This design was run with a modified .lib file in place of the original IHP SG13G2 PDK's. Gate delays, capacitances and power were changed (see the excerpt below), so these are not the results of the original IHP SG13G2. The PDK's .lef, .gds and wire RC files are unchanged.

File: config.mk
export PLATFORM = ihp-sg13g2
export DESIGN_NAME = regfile_wb_arbiter
export DESIGN_NICKNAME = d
export VERILOG_FILES = /design/src/rtl/regfile_wb_arbiter.sv
export SDC_FILE = /design/constraint.sdc
export NUM_CORES = 1
export LEC_CHECK = 0
export BUFFER_PORTS_ARGS = -buffer_cell sg13g2_buf_4
export CAP_MARGIN = 20
export CORE_MARGIN = 30
export CORE_UTILIZATION = 45
export DETAILED_ROUTE_END_ITERATION = 10
export LIB_FILES = /design/modified/sg13g2_stdcell_typ_1p20V_25C.lib
export PLACE_DENSITY = 0.68
export REMOVE_ABC_BUFFERS = 1
export SLEW_MARGIN = 0
export SYNTH_ARGS = -nofsm -noshare
export SYNTH_HDL_FRONTEND = slang
export SYNTH_SLANG_ARGS = --single-unit
File: constraint.sdc
create_clock -name i_clk -period 1.2 [get_ports i_clk]
set_input_delay 0.24 -clock i_clk [delete_from_list [all_inputs] [get_ports i_clk]]
set_output_delay 0.24 -clock i_clk [all_outputs]
set_load 0.01 [all_outputs]
File: src/rtl/regfile_wb_arbiter.sv
// regfile_wb_arbiter
//   Sole driver of the 32x32 register file write port (a3/wd3/we). It
//   arbitrates between the ALU writeback path and the load-return path, and
//   keeps a busy scoreboard of registers with outstanding loads so that
//   decode can stall on RAW hazards.
//
//   Build option: REGFILE_ARB_STARVE_EN
//     defined   - a starvation counter forces the ALU to win a conflict after
//                 STARVE_LIMIT consecutive lost cycles.
//     undefined - the load always wins a conflict.
//
// Ports
//   i_clk, i_reset          clock; synchronous active-high reset
//   i_alu_valid/rd/data     ALU writeback request
//   o_alu_ready             ALU request accepted this cycle
//   i_ld_valid/rd/data      load-return writeback request
//   o_ld_ready              load request accepted this cycle
//   i_ld_issue, _rd         load issued this cycle, and its destination
//   i_rs1, i_rs2            decode source registers
//   o_hz1, o_hz2            source register has an outstanding load
//   o_sb_err                sticky: load issued to an already-busy register
//   o_a3, o_wd3, o_we       register file write port
module regfile_wb_arbiter #(
  parameter int unsigned STARVE_LIMIT = 4
) (
  input  logic        i_clk,
  input  logic        i_reset,
  input  logic        i_alu_valid,
  input  logic [4:0]  i_alu_rd,
  input  logic [31:0] i_alu_data,
  output logic        o_alu_ready,
  input  logic        i_ld_valid,
  input  logic [4:0]  i_ld_rd,
  input  logic [31:0] i_ld_data,
  output logic        o_ld_ready,
  input  logic        i_ld_issue,
  input  logic [4:0]  i_ld_issue_rd,
  input  logic [4:0]  i_rs1,
  input  logic [4:0]  i_rs2,
  output logic        o_hz1,
  output logic        o_hz2,
  output logic        o_sb_err,
  output logic [4:0]  o_a3,
  output logic [31:0] o_wd3,
  output logic        o_we
);

  if (STARVE_LIMIT < 1 || STARVE_LIMIT > 15) begin : g_bad_limit
    $error("STARVE_LIMIT must be in 1..15");
  end

  logic        w_alu_prio;
  logic        w_alu_gnt;
  logic        w_ld_gnt;
  logic [31:0] r_busy;
  logic [31:0] w_busy_set;
  logic [31:0] w_busy_clr;
  logic [31:0] w_busy_nxt;
  logic        r_sb_err;
  logic [4:0]  r_a3;
  logic [31:0] r_wd3;
  logic        r_we;

`ifdef REGFILE_ARB_STARVE_EN
  localparam logic [3:0] LP_LIMIT = 4'(STARVE_LIMIT);
  logic [3:0] r_starve_cnt;

  assign w_alu_prio = (r_starve_cnt == LP_LIMIT);

  // Counts consecutive cycles the ALU is waiting without a grant.
  always_ff @(posedge i_clk) begin
    if (i_reset) begin
      r_starve_cnt <= 4'd0;
    end else if (!i_alu_valid || w_alu_gnt) begin
      r_starve_cnt <= 4'd0;
    end else if (r_starve_cnt != LP_LIMIT) begin
      r_starve_cnt <= r_starve_cnt + 4'd1;
    end
  end
`else
  assign w_alu_prio = 1'b0;
`endif

  // Load wins a conflict unless the ALU has been starved long enough.
  // Nothing is granted while reset is asserted.
  always_comb begin
    w_ld_gnt  = 1'b0;
    w_alu_gnt = 1'b0;
    if (!i_reset) begin
      if (i_ld_valid && !(i_alu_valid && w_alu_prio)) begin
        w_ld_gnt = 1'b1;
      end else if (i_alu_valid) begin
        w_alu_gnt = 1'b1;
      end
    end
  end

  assign o_alu_ready = w_alu_gnt;
  assign o_ld_ready  = w_ld_gnt;

  // Write port stage; a3/wd3 hold when idle, x0 writes are suppressed via we.
  always_ff @(posedge i_clk) begin
    if (i_reset) begin
      r_we  <= 1'b0;
      r_a3  <= 5'd0;
      r_wd3 <= 32'd0;
    end else if (w_ld_gnt) begin
      r_we  <= (i_ld_rd != 5'd0);
      r_a3  <= i_ld_rd;
      r_wd3 <= i_ld_data;
    end else if (w_alu_gnt) begin
      r_we  <= (i_alu_rd != 5'd0);
      r_a3  <= i_alu_rd;
      r_wd3 <= i_alu_data;
    end else begin
      r_we  <= 1'b0;
    end
  end

  // Scoreboard: a set in the same cycle as a clear to that register wins.
  always_comb begin
    w_busy_set = 32'd0;
    w_busy_clr = 32'd0;
    if (i_ld_issue && (i_ld_issue_rd != 5'd0)) begin
      w_busy_set[i_ld_issue_rd] = 1'b1;
    end
    if (w_ld_gnt) begin
      w_busy_clr[i_ld_rd] = 1'b1;
    end
    w_busy_nxt    = (r_busy & ~w_busy_clr) | w_busy_set;
    w_busy_nxt[0] = 1'b0;
  end

  always_ff @(posedge i_clk) begin
    if (i_reset) begin
      r_busy   <= 32'd0;
      r_sb_err <= 1'b0;
    end else begin
      r_busy <= w_busy_nxt;
      if (|(w_busy_set & r_busy)) begin
        r_sb_err <= 1'b1;
      end
    end
  end

  assign o_hz1    = r_busy[i_rs1];
  assign o_hz2    = r_busy[i_rs2];
  assign o_sb_err = r_sb_err;
  assign o_a3     = r_a3;
  assign o_wd3    = r_wd3;
  assign o_we     = r_we;

endmodule

File: ihp-sg13g2_excerpts/config.mk
# Excerpt of ihp-sg13g2/config.mk
# A value set with ?= is a default, which the design's own settings replace.
export DONT_USE_CELLS += \
sg13g2_lgcp_1 \
sg13g2_sighold \
sg13g2_slgcp_1 \
sg13g2_dfrbp_2
export CORE_MARGIN ?= 17.5
export PLACE_DENSITY ?= 0.65
export MIN_ROUTING_LAYER    ?= Metal2
export MAX_ROUTING_LAYER    ?= Metal5
File: ihp-sg13g2_excerpts/tech.lef
# Excerpt of ihp-sg13g2/lef/sg13g2_tech.lef
LAYER Metal1
  TYPE ROUTING ;
  DIRECTION HORIZONTAL ;
  PITCH 0.42 ;
  WIDTH 0.16 ;
END Metal1
LAYER Metal2
  TYPE ROUTING ;
  DIRECTION VERTICAL ;
  PITCH 0.48 ;
  WIDTH 0.20 ;
END Metal2
LAYER Metal3
  TYPE ROUTING ;
  DIRECTION HORIZONTAL ;
  PITCH 0.42 ;
  WIDTH 0.20 ;
END Metal3
LAYER Metal4
  TYPE ROUTING ;
  DIRECTION VERTICAL ;
  PITCH 0.48 ;
  WIDTH 0.20 ;
END Metal4
LAYER Metal5
  TYPE ROUTING ;
  DIRECTION HORIZONTAL ;
  PITCH 0.42 ;
  WIDTH 0.20 ;
END Metal5
# Excerpt of ihp-sg13g2/lef/sg13g2_stdcell.lef
SITE CoreSite
  CLASS CORE ;
  SIZE 0.48 BY 3.78 ;
END CoreSite
File: ihp-sg13g2_excerpts/setRC.tcl
# Excerpt of ihp-sg13g2/setRC.tcl
# kohm/um and pF/um, for estimates until the routed wires are extracted.
set_layer_rc -layer Metal2 -resistance 2.53519E-03 -capacitance 1.69121E-04
set_layer_rc -layer Metal3 -resistance 1.54329E-03 -capacitance 1.82832E-04
set_layer_rc -layer Metal4 -resistance 6.31424E-04 -capacitance 1.66454E-04
set_layer_rc -layer Metal5 -resistance 6.84051E-04 -capacitance 8.57431E-05
set_wire_rc -signal -resistance 2.07259E-03 -capacitance 1.73072E-04
set_wire_rc -clock -resistance 2.48603E-03 -capacitance 1.44812E-04
File: ihp-sg13g2_excerpts/modified/cells.lib
/* modified .lib: these are not the original PDK's values */
/* Excerpt of the modified library that the flow read. Cells: for some kinds of gate, the type with
   the most total area after synthesis of the first run. Some cells of the worst setup path after
   synthesis of the first run are included. Delay tables are given for some arcs of that path, cut
   to the rows and columns near its slews and loads. Where several tables fit an arc's edges, the
   slowest sets its delay; tables that set no delay on this path are left out. Further tables are
   examples, with their first few index points only. Other cells, attributes and tables are omitted.
   */
/* /design/modified/sg13g2_stdcell_typ_1p20V_25C.lib (modified) */
library (sg13g2_stdcell_typ_1p20V_25C) {
  delay_model : table_lookup;
  capacitive_load_unit (1,pf);
  leakage_power_unit : "1pW";
  time_unit : "1ns";
  voltage_unit : "1V";
  nom_voltage : 1.2;
  power_lut_template (POWER_7x7ds1) {
    variable_1 : input_transition_time;
    variable_2 : total_output_net_capacitance;
  }
  lu_table_template (TIMING_DELAY_7x7ds1) {
    variable_1 : input_net_transition;
    variable_2 : total_output_net_capacitance;
  }
  power_lut_template (passive_POWER_7x1ds1) {
    variable_1 : input_transition_time;
  }
  cell (sg13g2_a21oi_1) {
    area : 9.072;
    cell_leakage_power : 127.069;
    pin (Y) {
      direction : "output";
      function : "!((A1*A2)+B1)";
      timing () {
        related_pin : "A1";
        timing_sense : negative_unate;
        timing_type : combinational;
        cell_rise (TIMING_DELAY_7x7ds1) {
          index_1 ("0.0186, 0.0966");
          index_2 ("0.001, 0.0234, 0.039");
          values ( \
            "0.0295534, 0.112583, 0.169304", \
            "0.0457681, 0.133032, 0.19002" \
          );
        }
      }
      internal_power () {
        related_pin : "B1";
        rise_power (POWER_7x7ds1) {
          index_1 ("0.0186, 0.0966, 0.174");
          index_2 ("0.001, 0.0234, 0.039");
          values ( \
            "0.00306464, 0.00367611, 0.0036197", \
            "0.00298341, 0.00333601, 0.00340165", \
            "0.00319386, 0.0032314, 0.00331272" \
          );
        }
      }
    }
    pin (A1) {
      direction : "input";
      capacitance : 0.00229058;
    }
    pin (A2) {
      direction : "input";
      capacitance : 0.00231761;
    }
    pin (B1) {
      direction : "input";
      capacitance : 0.0021875;
    }
  }
  cell (sg13g2_and2_1) {
    area : 9.072;
    cell_leakage_power : 86.6943;
    pin (X) {
      direction : "output";
      function : "(A*B)";
      timing () {
        related_pin : "A";
        timing_sense : positive_unate;
        timing_type : combinational;
        cell_rise (TIMING_DELAY_7x7ds1) {
          index_1 ("0.0186, 0.0966, 0.174");
          index_2 ("0.001, 0.0234, 0.039");
          values ( \
            "0.0682864, 0.139134, 0.184149", \
            "0.101442, 0.173292, 0.218228", \
            "0.123199, 0.195901, 0.241069" \
          );
        }
      }
    }
    pin (A) {
      direction : "input";
      capacitance : 0.00172894;
    }
    pin (B) {
      direction : "input";
      capacitance : 0.00172456;
    }
  }
  cell (sg13g2_buf_1) {
    area : 7.2576;
    cell_leakage_power : 88.2536;
    pin (X) {
      direction : "output";
      function : "A";
      timing () {
        related_pin : "A";
        timing_sense : positive_unate;
        timing_type : combinational;
        cell_rise (TIMING_DELAY_7x7ds1) {
          index_1 ("0.0186, 0.0966, 0.174");
          index_2 ("0.039, 0.0648");
          values ( \
            "0.120757, 0.175422", \
            "0.146585, 0.201164", \
            "0.162901, 0.217572" \
          );
        }
      }
    }
    pin (A) {
      direction : "input";
      capacitance : 0.00194652;
    }
  }
  cell (sg13g2_dfrbpq_1) {
    area : 48.9888;
    cell_leakage_power : 336.941;
    pin (Q) {
      direction : "output";
      function : "IQ";
      timing () {
        related_pin : "CLK";
        timing_sense : non_unate;
        timing_type : rising_edge;
        cell_rise (TIMING_DELAY_7x7ds1) {
          index_1 ("0.0186, 0.0966, 0.174");
          index_2 ("0.001, 0.0234");
          values ( \
            "0.12505, 0.177245", \
            "0.155106, 0.207762", \
            "0.175642, 0.2282" \
          );
        }
      }
    }
    pin (CLK) {
      direction : "input";
      capacitance : 0.00232653;
      internal_power () {
        rise_power (passive_POWER_7x1ds1) {
          index_1 ("0.0186, 0.0966, 0.174");
          values ( \
            "0.0142504, 0.013752, 0.0137861" \
          );
        }
      }
    }
    pin (D) {
      direction : "input";
      capacitance : 0.00119248;
    }
    pin (RESET_B) {
      direction : "input";
      capacitance : 0.00427279;
    }
    ff (IQ,IQN) {
      clear : "RESET_B'";
      clocked_on : "CLK";
      next_state : "D";
    }
  }
  cell (sg13g2_inv_1) {
    area : 5.4432;
    cell_leakage_power : 57.9629;
    pin (Y) {
      direction : "output";
      function : "!(A)";
      timing () {
        related_pin : "A";
        timing_sense : negative_unate;
        timing_type : combinational;
        cell_rise (TIMING_DELAY_7x7ds1) {
          index_1 ("0.0186, 0.0966, 0.174");
          index_2 ("0.001, 0.0234");
          values ( \
            "0.013984, 0.0577299", \
            "0.0270867, 0.0866177", \
            "0.0336323, 0.1095" \
          );
        }
      }
    }
    pin (A) {
      direction : "input";
      capacitance : 0.00266673;
    }
  }
  cell (sg13g2_mux2_1) {
    area : 18.144;
    pin (X) {
      direction : "output";
      function : "(!S*A0)+(S*A1)";
      timing () {
        related_pin : "S";
        timing_sense : negative_unate;
        timing_type : combinational;
        when : "(A0 * !A1)";
        cell_fall (TIMING_DELAY_7x7ds1) {
          index_1 ("0.0966, 0.174, 0.3294");
          index_2 ("0.001, 0.0234");
          values ( \
            "0.116955, 0.161838", \
            "0.131421, 0.176224", \
            "0.152172, 0.197039" \
          );
        }
      }
    }
    pin (A0) {
      direction : "input";
      capacitance : 0.00186297;
    }
    pin (A1) {
      direction : "input";
      capacitance : 0.00193269;
    }
    pin (S) {
      direction : "input";
      capacitance : 0.00338371;
    }
  }
  cell (sg13g2_mux4_1) {
    area : 38.1024;
    cell_leakage_power : 376.63;
    pin (X) {
      direction : "output";
      function : "(A0*(!S0*!S1))+(A1*(S0*!S1))+(A2*(!S0*S1))+(A3*(S0*S1))";
      timing () {
        related_pin : "A0";
        timing_sense : positive_unate;
        timing_type : combinational;
        cell_fall (TIMING_DELAY_7x7ds1) {
          index_1 ("0.0186, 0.0966");
          index_2 ("0.001, 0.0234, 0.039");
          values ( \
            "0.108873, 0.162653, 0.189638", \
            "0.130559, 0.184602, 0.211294" \
          );
        }
      }
    }
    pin (A0) {
      direction : "input";
      capacitance : 0.00186421;
    }
    pin (A1) {
      direction : "input";
      capacitance : 0.00184903;
    }
    pin (A2) {
      direction : "input";
      capacitance : 0.0018633;
    }
    pin (A3) {
      direction : "input";
      capacitance : 0.00190468;
    }
    pin (S0) {
      direction : "input";
      capacitance : 0.00552668;
    }
    pin (S1) {
      direction : "input";
      capacitance : 0.00336209;
    }
  }
  cell (sg13g2_nand2_1) {
    area : 7.2576;
    cell_leakage_power : 90.9951;
    pin (Y) {
      direction : "output";
      function : "!(A*B)";
      timing () {
        related_pin : "B";
        timing_sense : negative_unate;
        timing_type : combinational;
        cell_rise (TIMING_DELAY_7x7ds1) {
          index_1 ("0.0186, 0.0966");
          index_2 ("0.001, 0.0234, 0.039");
          values ( \
            "0.0307158, 0.104675, 0.154902", \
            "0.0605945, 0.154829, 0.206495" \
          );
        }
      }
      internal_power () {
        related_pin : "B";
        rise_power (POWER_7x7ds1) {
          index_1 ("0.0186, 0.0966");
          index_2 ("0.001, 0.0234, 0.039");
          values ( \
            "0.00287722, 0.00309485, 0.00305844", \
            "0.00265221, 0.00289405, 0.00290172" \
          );
        }
      }
    }
    pin (A) {
      direction : "input";
      capacitance : 0.00285707;
    }
    pin (B) {
      direction : "input";
      capacitance : 0.00294834;
    }
  }
  cell (sg13g2_nor2_1) {
    area : 7.2576;
    cell_leakage_power : 93.7036;
    pin (Y) {
      direction : "output";
      function : "!(A+B)";
      timing () {
        related_pin : "A";
        timing_sense : negative_unate;
        timing_type : combinational;
        cell_rise (TIMING_DELAY_7x7ds1) {
          index_1 ("0.0186, 0.0966");
          index_2 ("0.001, 0.0234, 0.039");
          values ( \
            "0.0448843, 0.185021, 0.281085", \
            "0.0702033, 0.218323, 0.314709" \
          );
        }
      }
    }
    pin (A) {
      direction : "input";
      capacitance : 0.00246295;
    }
    pin (B) {
      direction : "input";
      capacitance : 0.00236444;
    }
  }
  cell (sg13g2_o21ai_1) {
    area : 9.072;
    cell_leakage_power : 121.574;
    pin (Y) {
      direction : "output";
      function : "!((A1+A2)*B1)";
      timing () {
        related_pin : "B1";
        timing_sense : negative_unate;
        timing_type : combinational;
        when : "(!A1 * A2)";
        cell_fall (TIMING_DELAY_7x7ds1) {
          index_1 ("0.0186, 0.0966");
          index_2 ("0.001, 0.0234");
          values ( \
            "0.0277846, 0.114133", \
            "0.0467, 0.150064" \
          );
        }
      }
    }
    pin (A1) {
      direction : "input";
      capacitance : 0.00330412;
    }
    pin (A2) {
      direction : "input";
      capacitance : 0.00327379;
    }
    pin (B1) {
      direction : "input";
      capacitance : 0.00314544;
    }
  }
  cell (sg13g2_or4_1) {
    area : 14.5152;
    cell_leakage_power : 134.038;
    pin (X) {
      direction : "output";
      function : "(A+B+C+D)";
      timing () {
        related_pin : "A";
        timing_sense : positive_unate;
        timing_type : combinational;
        cell_rise (TIMING_DELAY_7x7ds1) {
          index_1 ("0.0186, 0.0966");
          index_2 ("0.001, 0.0234");
          values ( \
            "0.06755, 0.137191", \
            "0.11063, 0.180118" \
          );
        }
      }
    }
    pin (A) {
      direction : "input";
      capacitance : 0.00251021;
    }
    pin (B) {
      direction : "input";
      capacitance : 0.00242224;
    }
    pin (C) {
      direction : "input";
      capacitance : 0.00239046;
    }
    pin (D) {
      direction : "input";
      capacitance : 0.00231082;
    }
  }
  cell (sg13g2_tiehi) {
    area : 7.2576;
    cell_leakage_power : 47.0335;
    pin (L_HI) {
      direction : "output";
      function : "1";
    }
  }
}
The following results are with the modified .lib, not the original.
## After elaboration in Yosys (flattened, before gate mapping)

Index checks and enable logic that the tools add are counted.

- Magnitude comparators: 6
- Multiplexer cells: 21
- Bitwise operators: 4
- Reductions and logical operators: 8

Operator list:

| operator | count |
|---|---|
| $mux 32 | 4 |
| $and 32x32->32 | 2 |
| $not 32->32 | 1 |
| $or 32x32->32 | 1 |
| $reduce_or 32->1 | 1 |
| $lt 5x6->1 const B | 4 |
| $reduce_bool 5->1 | 3 |
| $mux 1 | 11 |
| $bmux 1 s5 | 2 |
| $demux 1 s5 | 2 |
| $ge 5x1->1 const B | 2 |
| $mux 5 | 2 |
| $logic_and 1x1->1 | 3 |
| $reduce_bool 2->1 | 1 |

- Register bits: 71
- Word-level logic and storage cells: 45

## Depth between registers and ports, before layout

Gate-level depths: netlist of the first run.

- Depth in word-level cells: 8
- Mapped depth: 8
- Depth with buffers taken out: 7

## Worst setup path before layout of the first run

OpenSTA, ideal clock, no wires.

- Path kind: input port to output port
- Start point: input port i_rs1[0]
- End point: output port o_hz1
- Arrival: 0.798 ns
- Data required time: 0.960 ns
- Setup slack: 0.162 ns
- Stages: 6
- Buffers on the path: 1
- Cell sequence: buf_1 -> mux2_1 -> nand2_1 -> o21ai_1 -> mux4_1 -> mux2_1

- Cells in the longest elaborated chain, start to end: 2

RTL lines:

| what | line | RTL |
|---|---|---|
| start, declared | 38 | `input logic [4:0] i_rs1,` |
| $bmux 1 s5 | 146 | `assign o_hz1 = r_busy[i_rs1];` |
| $mux 1 (not written as such) | 146 |  |
| end, declared | 40 | `output logic o_hz1,` |

Every way passes these cells. The select of a mux whose other input is x is not followed.

## Worst setup path in the final report of the first run

- Start point: register r_busy[5]
- End point: output port o_hz1

- Cells in the longest elaborated chain, start to end: 2

RTL lines:

| what | line | RTL |
|---|---|---|
| start, declared | 55 | `logic [31:0] r_busy;` |
| start signal, assigned | 139 | `r_busy <= w_busy_nxt;` |
| $bmux 1 s5 | 146 |  |
| $mux 1 (not written as such) | 146 |  |

Every way passes these cells. The select of a mux whose other input is x is not followed.

## Cells and area after synthesis of the first run, for the excerpt's cell types

Cells by type:

| cell | count | area (um^2) |
|---|---|---|
| dfrbpq_1 | 70 | 3429.2 |
| nand2_1 | 107 | 776.6 |
| a21oi_1 | 77 | 698.5 |
| mux4_1 | 18 | 685.8 |
| nor2_1 | 73 | 529.8 |
| buf_1 | 39 | 283.0 |
| mux2_1 | 6 | 108.9 |
| o21ai_1 | 10 | 90.7 |
| and2_1 | 6 | 54.4 |
| inv_1 | 6 | 32.7 |
| or4_1 | 1 | 14.5 |
| tiehi | 1 | 7.3 |
| other types (19) | 105 | 1141.6 |
| total | 519 | 7853.1 |

## Cell delays on the worst setup path before layout of the first run

OpenSTA, ideal clock, no wires.

- Path kind: input port to output port
- Arrival at the input port: 0.2400 ns

Arc by arc:

| cell | timing arc | edge in and out | input slew (ns) | fanout | load capacitance (pF) | cell delay (ns) |
|---|---|---|---|---|---|---|
| buf_1 | A->X | rise->rise | 0.0000 | 9 | 0.0526 | 0.1434 |
| mux2_1 | S->X | rise->fall | 0.1683 | 1 | 0.0028 | 0.1340 |
| nand2_1 | B->Y | fall->rise | 0.0238 | 1 | 0.0032 | 0.0402 |
| o21ai_1 | B1->Y | rise->fall | 0.0405 | 1 | 0.0018 | 0.0365 |
| mux4_1 | A0->X | fall->fall | 0.0363 | 1 | 0.0018 | 0.1158 |
| mux2_1 | A0->X | fall->fall | 0.0238 | 1 | 0.0100 | 0.0879 |

- Arrival: 0.7978 ns
- Data required time: 0.9600 ns
- Setup slack: 0.1622 ns

The following results are with the modified .lib, not the original.
==> results of run 1 <==
## layout make-up
class                           count  area (um2)  area share
Clock buffer                       27         483      0.0446
Sequential cell                    70        3430       0.317
Tie cell                           70         508      0.0469
Multi-Input combinational cell    393        3980       0.367
Timing Repair Buffer              193        2390       0.221
Inverter                            7        39.9     0.00369
## where the power goes
part | internal, uW | switching [uW] | total, uW
clock network | 1880 | 611 | 2490
logic | 573 | 304 | 877
registers | 4220 | 37.0 | 4260
## how the worst max path moves through the flow
stage / startpoint / endpoint / slack [ns]
detailed placement: i_rs1[2] / o_hz1 / 0.11
CTS: r_busy[4] / o_hz1 / 0.06
global route: r_busy[5] / o_hz1 / 0.003
finish: r_busy[5] / o_hz1 / 0.09
floorplan: i_alu_valid / o_alu_ready / 0.31
global placement: i_rs1[0] / o_hz1 / 0.14
## metal layers
layer | track usage | wire [um]
Metal2 | 0.191 | 10800
Metal3 | 0.135 | 10300
Metal4 | 0.000241 | 646
Metal5 | 0 | 7
## kinds of logic after synthesis
group                  Yosys count
other                            1
buffers and inverters           55
AOI/OAI and AO/OA              128
DFF                             70
muxes                           24
and+or+nand+nor                241
## repair_timing
item | in CTS | in global routing
setup endpoints to repair | 0 | 1
hold endpoints to repair | 0 | 0
resized for setup | 0 | 1
## registers in the layout, indices dropped and copies added (netlist names)
signal,cells
o_we,1
o_a3,5
o_sb_err,1
r_busy,31
o_wd3,32
## synth_stat cells
| cell | count | area (um2) |
|---|---|---|
| buf_1 | 39 | 283 |
| inv_2 | 1 | 7.26 |
| nand2_1 | 107 | 777 |
| a22oi_1 | 39 | 423 |
| and2_1 | 6 | 54.4 |
| nand2b_1 | 3 | 27.2 |
| nand2b_2 | 2 | 29.0 |
| mux2_1 | 6 | 109 |
| nand3b_1 | 2 | 25.4 |
| nor2b_2 | 2 | 25.4 |
| or4_1 | 1 | 14.5 |
| nand3_1 | 17 | 154 |
| tiehi | 1 | 7.26 |
| nor2_1 | 73 | 530 |
| nand2_2 | 2 | 21.8 |
| nor2b_1 | 6 | 54.4 |
| o21ai_1 | 10 | 90.7 |
| buf_4 | 1 | 14.5 |
| nor2_2 | 6 | 65.3 |
| nor3_1 | 4 | 36.3 |
| nor3_2 | 3 | 49.0 |
| or2_1 | 1 | 9.07 |
| mux4_1 | 18 | 686 |
| buf_8 | 2 | 47.2 |
| inv_1 | 6 | 32.7 |
| buf_2 | 6 | 54.4 |
| and3_1 | 2 | 25.4 |
| dfrbpq_1 | 70 | 3430 |
| nand4_1 | 4 | 43.5 |
| a21oi_1 | 77 | 699 |
| a221oi_1 | 2 | 29.0 |
## through the flow
| stage | area [um2] | std cells | worst slack (ns) | power (uW) | util |
|---|---|---|---|---|---|
| 2_1_floorplan | 7960 | 540 | 0.308 | 4550 | - |
| 3_3_place_gp | 10300 | 733 | 0.136 | 5150 | 0.612 |
| 3_5_place_dp | 10300 | 733 | 0.108 | 5160 | 0.612 |
| 4_1_cts | 10800 | 760 | 0.0606 | 7660 | 0.641 |
| 5_1_grt | 10800 | 760 | 0.00305 | 7820 | 0.641 |
| 6_report | 10800 | 760 | 0.0857 | 7620 | 0.641 |
## worst max-delay path, delay by kind of cell (launching register included)
| family | cells | cell delay (ns) |
|---|---|---|
| flip-flops | 1 | 0.17 |
| AND/OR/NAND/NOR | 1 | 0.06 |
| buffers and inverters | 1 | 0.07 |
| multiplexers | 3 | 0.30 |
| AO/OA/AOI/OAI | 1 | 0.05 |
==> summary.md, run 1 <==
| Metric | Value |
|---|---|
| Path type of the worst setup path | `reg2out` |
| Syn Area/Cell | `15.1 um2` |
| FMAX | `0.897 GHz` |
| P&R area growth vs syn | `37.9%` |
| Largest family of logic cells by synthesized area | `simple AND/OR/NAND/NOR gates` |
| Critical Path End Type | `output port` |
| Final Wtd Congestion | `0.597` |
| WHS Endpoint | `o_wd3[0]` |
| Crit Reg-Reg Startpoint | `r_busy[28]` |
| Failing checks | `max-fanout violations` |
| Post-synthesis xor/xnor area fraction | `0` |
| Drt wl/cell | `28.6 um` |
| Worst EP required | `0.96 ns` |
| Num rows | `34` |
| Fin. max-slew vios | `0` |
| Commonest non-fill, non-tap cell in the layout | `buf_4` |
| Largest net degree at the start of global routing | `17` |
| Critical Path Fanout Max | `4` |
| Status | `finished, violations left` |
| Worst min-delay path class | `in2reg` |
| Most frequent CP cell | `mux2_1` |
| Pwr/cell area | `704 nW/um2` |
| Vias post-DR | `4414` |
| Startpoint types | `flip-flop` |
| Leak pwr | `0.370 uW` |
| Tot GR Track Use | `0.0803` |
| Vias in the first global route | `4652` |
| DRT antenna net count | `0` |
| Final hold violation count | `0` |
| DRC | `0` |
| Cell area after synthesis | `7850 um2` |
| Core Box Area | `16900 um2` |
| CTS tree | `done` |
| #FFs+latches synth | `70` |
| First-pass GRT wire length | `32.7 mm` |
| Crit-path max cell delay | `0.17 ns` |
| R2r setup slk | `0.41 ns` |
| R2R Path End | `o_sb_err` |
| Actual slew at the worst max-slew pin | `0.270 ns` |
| Clk Latency, worst-skew pair | `0.23 ns` |
| Critical path's slowest cell | `dfrbpq_1` |
| Commonest non-fill, non-tap cells in the layout | `137 x buf_4, 107 x nand2_1, 77 x a21oi_1` |
| CTS Buf Count | `17` |
| N_taps | `0` |
| Post-Synthesis Cells | `519` |
| Worst hold path stage count | `3` |
| Final wirelength | `21.7 mm` |
| Crit share post-route | `0.929` |
| Min-delay src | `i_ld_data[0]` |
| Hold_buf cts | `0` |
| Post-synth cell types | `31` |
| Register area share after synthesis | `0.437` |
| Initial antenna violation count | `0` |
| Fillers | `878` |
| Mux cell area share after synthesis | `0.101` |
| Worst-path clk slew | `0.02 ns` |
| Final nets | `846` |
| Post-synthesis compound-gate area fraction | `0.158` |
| First-pass iteration count of the detailed router | `4` |
| Final setup fails | `0` |
| Share of post-route cells with drive strength above 1 | `0.237` |
| Starting density of the core | `0.465` |
| Clock skew | `0.00714 ns` |
| Drt initial violations | `223` |
| Max-fanout violation count | `1` |
| Crit-path cells | `mux2_1, nand2_1, o21ai_1, mux4_1, mux2_1, buf_4` |
| Die H | `192 um` |
| Grt ovf | `0` |
| Max VDD drop | `15.1 mV` |
| Ant diodes | `0` |
| Final min period | `1.11 ns` |
| Worst Reg2Reg Path Length in Cells | `6` |
| Sink Count | `70` |
| Synthesis Warnings | `1` |
| DP HPWL | `18.3 mm` |
| Crit path DAT | `0.87 ns` |
| Port-buffer cells | `136` |
| Boundary Pins | `137` |
| Unrepaired setup endpoints after global routing | `no` |
| Final TNS setup | `0 ns` |
| Setup Buffers After CTS | `0` |
| Max_cap viols | `0` |
| Die width | `192 um` |
| CTS max path bufs | `2` |
| # H-tree levels | `4` |
| Vias per cell | `5.81` |
| Simple-gate share of the synthesized area | `0.247` |
| Root Buffer | `buf_4` |
| Die area | `36900 um2` |
| Rel. slew slack | `0.892` |
| Worst hold margin | `0.143 ns` |
No activity file was read; power rests on OpenSTA's default activity.
==> inputs of run 2 (changes only) <==
- CORE_ASPECT_RATIO: default -> 0.7
- HOLD_SLACK_MARGIN: default -> 0.1
The following results are with the modified .lib, not the original.
==> summary.md, run 2 (synthesized netlist as in run 1, its figures left out) <==
| Metric | Value |
|---|---|
| R2r setup slk | `0.35 ns (was 0.41 ns)` |
| Leak pwr | `0.384 uW (was 0.370 uW)` |
| # H-tree levels | `4 (unchanged)` |
| Crit Reg-Reg Startpoint | `r_busy[8] (was r_busy[28])` |
| Part of the power in registers | `0.456 (was 0.558)` |
| Rel. slew slack | `0.861 (was 0.892)` |
| Status | `finished, violations left (unchanged)` |
| Crit-path max cell delay | `0.19 ns (was 0.17 ns)` |
| Die H | `171 um (was 192 um)` |
| First-pass GRT wire length | `34.4 mm (was 32.7 mm)` |
| Crit share post-route | `0.915 (was 0.929)` |
| WHS Endpoint | `o_a3[3] (was o_wd3[0])` |
| Hold_buf cts | `0 (unchanged)` |
| Grt ovf | `0 (unchanged)` |
| Fillers | `833 (was 878)` |
| Clock skew | `0.000987 ns (was 0.00714 ns)` |
| Drt wl/cell | `29.9 um (was 28.6 um)` |
| Actual slew at the worst max-slew pin | `0.349 ns (was 0.270 ns)` |
| Starting density of the core | `0.455 (was 0.465)` |
| P_sw | `1080 uW (was 952 uW)` |
| Tot GR Track Use | `0.0837 (was 0.0803)` |
| Worst-path clk slew | `0.02 ns (about the same)` |
| Worst Reg2Reg Path Length in Cells | `6 (unchanged)` |
| Switching part of the total power | `0.115 (was 0.125)` |
| Drt initial violations | `246 (was 223)` |
| Port-buffer cells | `136 (unchanged)` |
| Final Wtd Congestion | `0.551 (was 0.597)` |
| Critical Path End Type | `output port (unchanged)` |
| Initial antenna violation count | `0 (unchanged)` |
| Die width | `218 um (was 192 um)` |
| Max-fanout violation count | `1 (unchanged)` |
| Core Box Area | `17300 um2 (was 16900 um2)` |
| Die area | `37200 um2 (was 36900 um2)` |
| CTS Buf Count | `17 (unchanged)` |
| CP bufs+invs | `1 (unchanged)` |
| Vias post-DR | `4452 (was 4414)` |
| Post-layout util | `0.649 (was 0.641)` |
| Crit-path cells | `mux2_1, nand2_1, o21ai_1, mux4_1, mux2_1, buf_4 (unchanged)` |
| Final TNS setup | `0 ns (unchanged)` |
| Vias in the first global route | `4585 (was 4652)` |
| Share of post-route cells with drive strength above 1 | `0.235 (was 0.237)` |
| Setup Buffers After CTS | `0 (unchanged)` |
| Final WS setup | `0.102 ns (was 0.0857 ns)` |
| Worst min-delay path class | `in2reg (unchanged)` |
| Final nets | `849 (was 846)` |
| R2R Path End | `o_sb_err (unchanged)` |
| Critical path's slowest cell | `dfrbpq_1 (unchanged)` |
| Sink Count | `70 (unchanged)` |
| DRC | `0 (unchanged)` |
| Total power draw | `9350 uW (was 7620 uW)` |
| Crit path DAT | `0.86 ns (was 0.87 ns)` |
| CTS tree | `done (unchanged)` |
| Min-delay src | `i_reset (was i_ld_data[0])` |
| Vias per cell | `5.83 (was 5.81)` |
| First-pass iteration count of the detailed router | `4 (unchanged)` |
| Largest net degree at the start of global routing | `17 (unchanged)` |
| DP HPWL | `19.3 mm (was 18.3 mm)` |
| CTS max path bufs | `2 (unchanged)` |
| Max_cap viols | `0 (unchanged)` |
| Unrepaired setup endpoints after global routing | `no (unchanged)` |
| Combinational group share of total power | `0.094 (was 0.115)` |
| Pwr/cell area | `835 nW/um2 (was 704 nW/um2)` |
| Clk Latency, worst-skew pair | `0.20 ns (was 0.23 ns)` |
| Critical Path Fanout Max | `4 (unchanged)` |
| Ant diodes | `0 (unchanged)` |
| Most frequent CP cell | `mux2_1 (unchanged)` |
| Commonest non-fill, non-tap cell in the layout | `buf_4 (unchanged)` |
| FMAX | `0.911 GHz (was 0.897 GHz)` |
| Num rows | `29 (was 34)` |
| Max reg flops | `32 (unchanged)` |
| Fin. max-slew vios | `0 (unchanged)` |
| Top Family by Delay on Critical Path | `multiplexers (unchanged)` |
| Worst hold path stage count | `2 (was 3)` |
| Failing checks | `max-fanout violations (unchanged)` |
| Startpoint types | `flip-flop (unchanged)` |
| Final hold violation count | `0 (unchanged)` |
| Path type of the worst setup path | `reg2out (unchanged)` |
| DRT antenna net count | `0 (unchanged)` |
| Boundary Pins | `137 (unchanged)` |
| N_taps | `0 (unchanged)` |
| Worst EP required | `0.96 ns (about the same)` |
| Final setup fails | `0 (unchanged)` |
| Root Buffer | `buf_8 (was buf_4)` |
| Commonest non-fill, non-tap cells in the layout | `136 x buf_4, 107 x nand2_1, 77 x a21oi_1 (was 137 x buf_4, 107 x nand2_1, 77 x a21oi_1)` |
| Dpl ws | `0.115 ns (was 0.108 ns)` |
| Post-CTS Resized | `0 (unchanged)` |
| Internal power | `8280 uW (was 6670 uW)` |
| Clock Power Share | `0.450 (was 0.327)` |
| Final wirelength | `22.8 mm (was 21.7 mm)` |
| P&R area growth vs syn | `42.7% (was 37.9%)` |
| Final min period | `1.10 ns (was 1.11 ns)` |
| Max VDD drop | `14.3 mV (was 15.1 mV)` |
run 2: changes by cell type in the layout (fill, tap and decap cells not counted), sizes merged:
cell / before / now
buf: 220 / 223
run 2: how the worst max path moves through the flow:
stage	startpoint	to	slack, ns	cells past startpoint
after floorplan	i_alu_valid	o_alu_ready	0.31	2
after global placement	i_rs1[0]	o_hz1	0.15	6
after detailed placement	i_rs2[0]	o_hz2	0.12	6
after CTS	r_busy[4]	o_hz1	0.11	6
after global routing	r_busy[5]	o_hz1	0.05	6
final	r_busy[5]	o_hz1	0.10	6
run 2: through the flow:
stage	hold slack, ns	area [um2]	std cells
after global placement	0.247	10400	736
after detailed placement	0.252	10400	736
after global routing	0.155	11200	763
after floorplan	0.217	7960	540
final	0.167	11200	763
after CTS	0.159	11200	763
run 2: cell type report:
type	count	area, um2	share of cell area
clock buffer	27	840	0.0750
sequential	70	3430	0.306
timing repair buffer	196	2410	0.215
inverter	7	39.9	0.00356
tie	70	508	0.0453
multi-input combinational	393	3980	0.355
run 2: per-layer routing:
layer | global-route usage | routed length [um] | vias up | share of wire
Metal5 | 0.000833 | 160 | - | 0.0070
Metal4 | 0.000477 | 718 | 6 | 0.031
Metal3 | 0.126 | 9650 | 136 | 0.42
Metal1 | - | - | 2286 | -
Metal2 | 0.219 | 12300 | 2024 | 0.54
run 2: power groups by stage:
| stage | registers [uW] | clock network, uW | logic [uW] |
|---|---|---|---|
| global route | 4270 | 4340 | 949 |
| finish | 4260 | 4210 | 882 |
| floorplan | 4290 | 0 | 264 |
| CTS | 4260 | 4240 | 880 |
| detailed placement | 4290 | 0 | 877 |
| global placement | 4280 | 0 | 866 |
==> inputs of run 3 (changes only) <==
- PLACE_DENSITY: 0.68 -> 0.71
The following results are with the modified .lib, not the original.
==> summary.md, run 3 (synthesized netlist as in run 1, its figures left out) <==
| Metric | Value |
|---|---|
| Status | `finished, violations left (unchanged)` |
| Failing checks | `max-fanout violations (unchanged)` |
| Num rows | `29 (unchanged)` |
| Worst-path clk slew | `0.02 ns (about the same)` |
| Core Box Area | `17300 um2 (unchanged)` |
| CTS Buf Count | `17 (unchanged)` |
| P&R area growth vs syn | `42.3% (was 42.7%)` |
| First-pass iteration count of the detailed router | `4 (unchanged)` |
| Die area | `37200 um2 (unchanged)` |
| Sink Count | `70 (unchanged)` |
| Final Wtd Congestion | `0.569 (was 0.551)` |
| CTS max path bufs | `2 (unchanged)` |
| Final WS setup | `0.118 ns (was 0.102 ns)` |
| FMAX | `0.924 GHz (was 0.911 GHz)` |
| Largest net degree at the start of global routing | `17 (unchanged)` |
| Grt Metal4 use | `0.000596 (was 0.000477)` |
| Startpoint types | `primary input (was flip-flop)` |
| Rel. slew slack | `0.878 (was 0.861)` |
| Clk Latency, worst-skew pair | `0.20 ns (about the same)` |
| Final nets | `845 (was 849)` |
| Post-CTS Resized | `0 (unchanged)` |
| Leak pwr | `0.371 uW (was 0.384 uW)` |
| Top Usage Layer GRT | `Metal2 (unchanged)` |
| Root Buffer | `buf_8 (unchanged)` |
| R2r setup slk | `0.34 ns (was 0.35 ns)` |
| Drt initial violations | `299 (was 246)` |
| Crit share post-route | `0.901 (was 0.915)` |
| Port-buffer cells | `136 (unchanged)` |
| Dpl ws | `0.101 ns (was 0.115 ns)` |
| Pwr/cell area | `837 nW/um2 (was 835 nW/um2)` |
| Commonest non-fill, non-tap cells in the layout | `136 x buf_4, 107 x nand2_1, 77 x a21oi_1 (unchanged)` |
| Metal3 usage | `0.121 (was 0.126)` |
| Fin. max-slew vios | `0 (unchanged)` |
| Critical Path End Type | `output port (unchanged)` |
| Starting density of the core | `0.455 (unchanged)` |
| DRC | `0 (unchanged)` |
| DRT antenna net count | `0 (unchanged)` |
| Die H | `171 um (unchanged)` |
| First-pass GRT wire length | `33.4 mm (was 34.4 mm)` |
| Path type of the worst setup path | `in2out (was reg2out)` |
| Drt wl/cell | `29.3 um (was 29.9 um)` |
| Vias post-DR | `4476 (was 4452)` |
| Final min period | `1.08 ns (was 1.10 ns)` |
| Die width | `218 um (unchanged)` |
| Vias per cell | `5.90 (was 5.83)` |
| DP HPWL | `18.7 mm (was 19.3 mm)` |
| Post-layout util | `0.648 (was 0.649)` |
| Ant diodes | `0 (unchanged)` |
| Final TNS setup | `0 ns (unchanged)` |
| Max-fanout violation count | `1 (unchanged)` |
| Worst min-delay path class | `in2reg (unchanged)` |
| Vias in the first global route | `4666 (was 4585)` |
| Share of post-route cells with drive strength above 1 | `0.236 (was 0.235)` |
| Final setup fails | `0 (unchanged)` |
| Hold_buf cts | `0 (unchanged)` |
| Boundary Pins | `137 (unchanged)` |
| Fillers | `910 (was 833)` |
| Critical Path Fanout Max | `7 (was 4)` |
| Max reg flops | `32 (unchanged)` |
| Actual slew at the worst max-slew pin | `0.306 ns (was 0.349 ns)` |
| GR Util Metal2 | `0.209 (was 0.219)` |
| Setup Buffers After CTS | `0 (unchanged)` |
| Final wirelength | `22.3 mm (was 22.8 mm)` |
| Max VDD drop | `11.9 mV (was 14.3 mV)` |
| Worst EP required | `0.96 ns (about the same)` |
| Tot GR Track Use | `0.0801 (was 0.0837)` |
| Cell area after placement | `10300 um2 (was 10400 um2)` |
| Crit path DAT | `0.84 ns (was 0.86 ns)` |
| # H-tree levels | `4 (unchanged)` |
| Clock skew | `0.00326 ns (was 0.000987 ns)` |
| Commonest non-fill, non-tap cell in the layout | `buf_4 (unchanged)` |
| Final Cell Area | `11200 um2 (about the same)` |
| Max_cap viols | `0 (unchanged)` |
| CTS tree | `done (unchanged)` |
| Worst hold margin | `0.177 ns (was 0.167 ns)` |
| Grt ovf | `0 (unchanged)` |
| Final hold violation count | `0 (unchanged)` |
| N_taps | `0 (unchanged)` |
| Unrepaired setup endpoints after global routing | `no (unchanged)` |
| Initial antenna violation count | `0 (unchanged)` |
run 3: cell types whose count changed in the layout (fill, tap and decap cells not counted), sizes merged:
| cell | delta |
|---|---|
| buf | -4 |
run 3: power breakdown:
part	total [uW]	internal [uW]	switching (uW)
combinational	881	573	307
clock	4210	3480	730
sequential	4260	4220	38.5
total	9350	8270	1080
run 3: area by class of cell:
class	count	area, um2	share of cell area
Timing Repair Buffer	192	2380	0.213
Clock buffer	27	840	0.0752
Tie cell	70	508	0.0455
Sequential cell	70	3430	0.307
Multi-Input combinational cell	393	3980	0.356
Inverter	7	39.9	0.00357
run 3: critical path: stages:
cell and delay [ns]:
buf_4 0.07, buf_1 0.10, mux4_1 0.17, mux4_1 0.12
mux2_1 0.08, buf_4 0.06
run 3: path summary, 6_finish.rpt:
check,depth (start not counted),endpoint,from
min,3,o_wd3[17],i_ld_data[17]
min reg2reg,2,r_busy[29],r_busy[29]
max reg2reg,6,o_sb_err,r_busy[8]
max,6,o_hz1,i_rs1[0]
run 3: metal layers:
metal | routed length (um) | part of all wire | vias to the layer above
Metal1 | - | - | 2270
Metal2 | 12200 | 0.55 | 2066
Metal3 | 9380 | 0.42 | 126
Metal4 | 594 | 0.027 | 14
Metal5 | 68 | 0.0031 | -
run 3: through the flow:
stage,instances,power [uW]
after global routing,759,9540
final,759,9350
after global placement,732,5140
after detailed placement,732,5160
after floorplan,540,4550
after CTS,759,9380
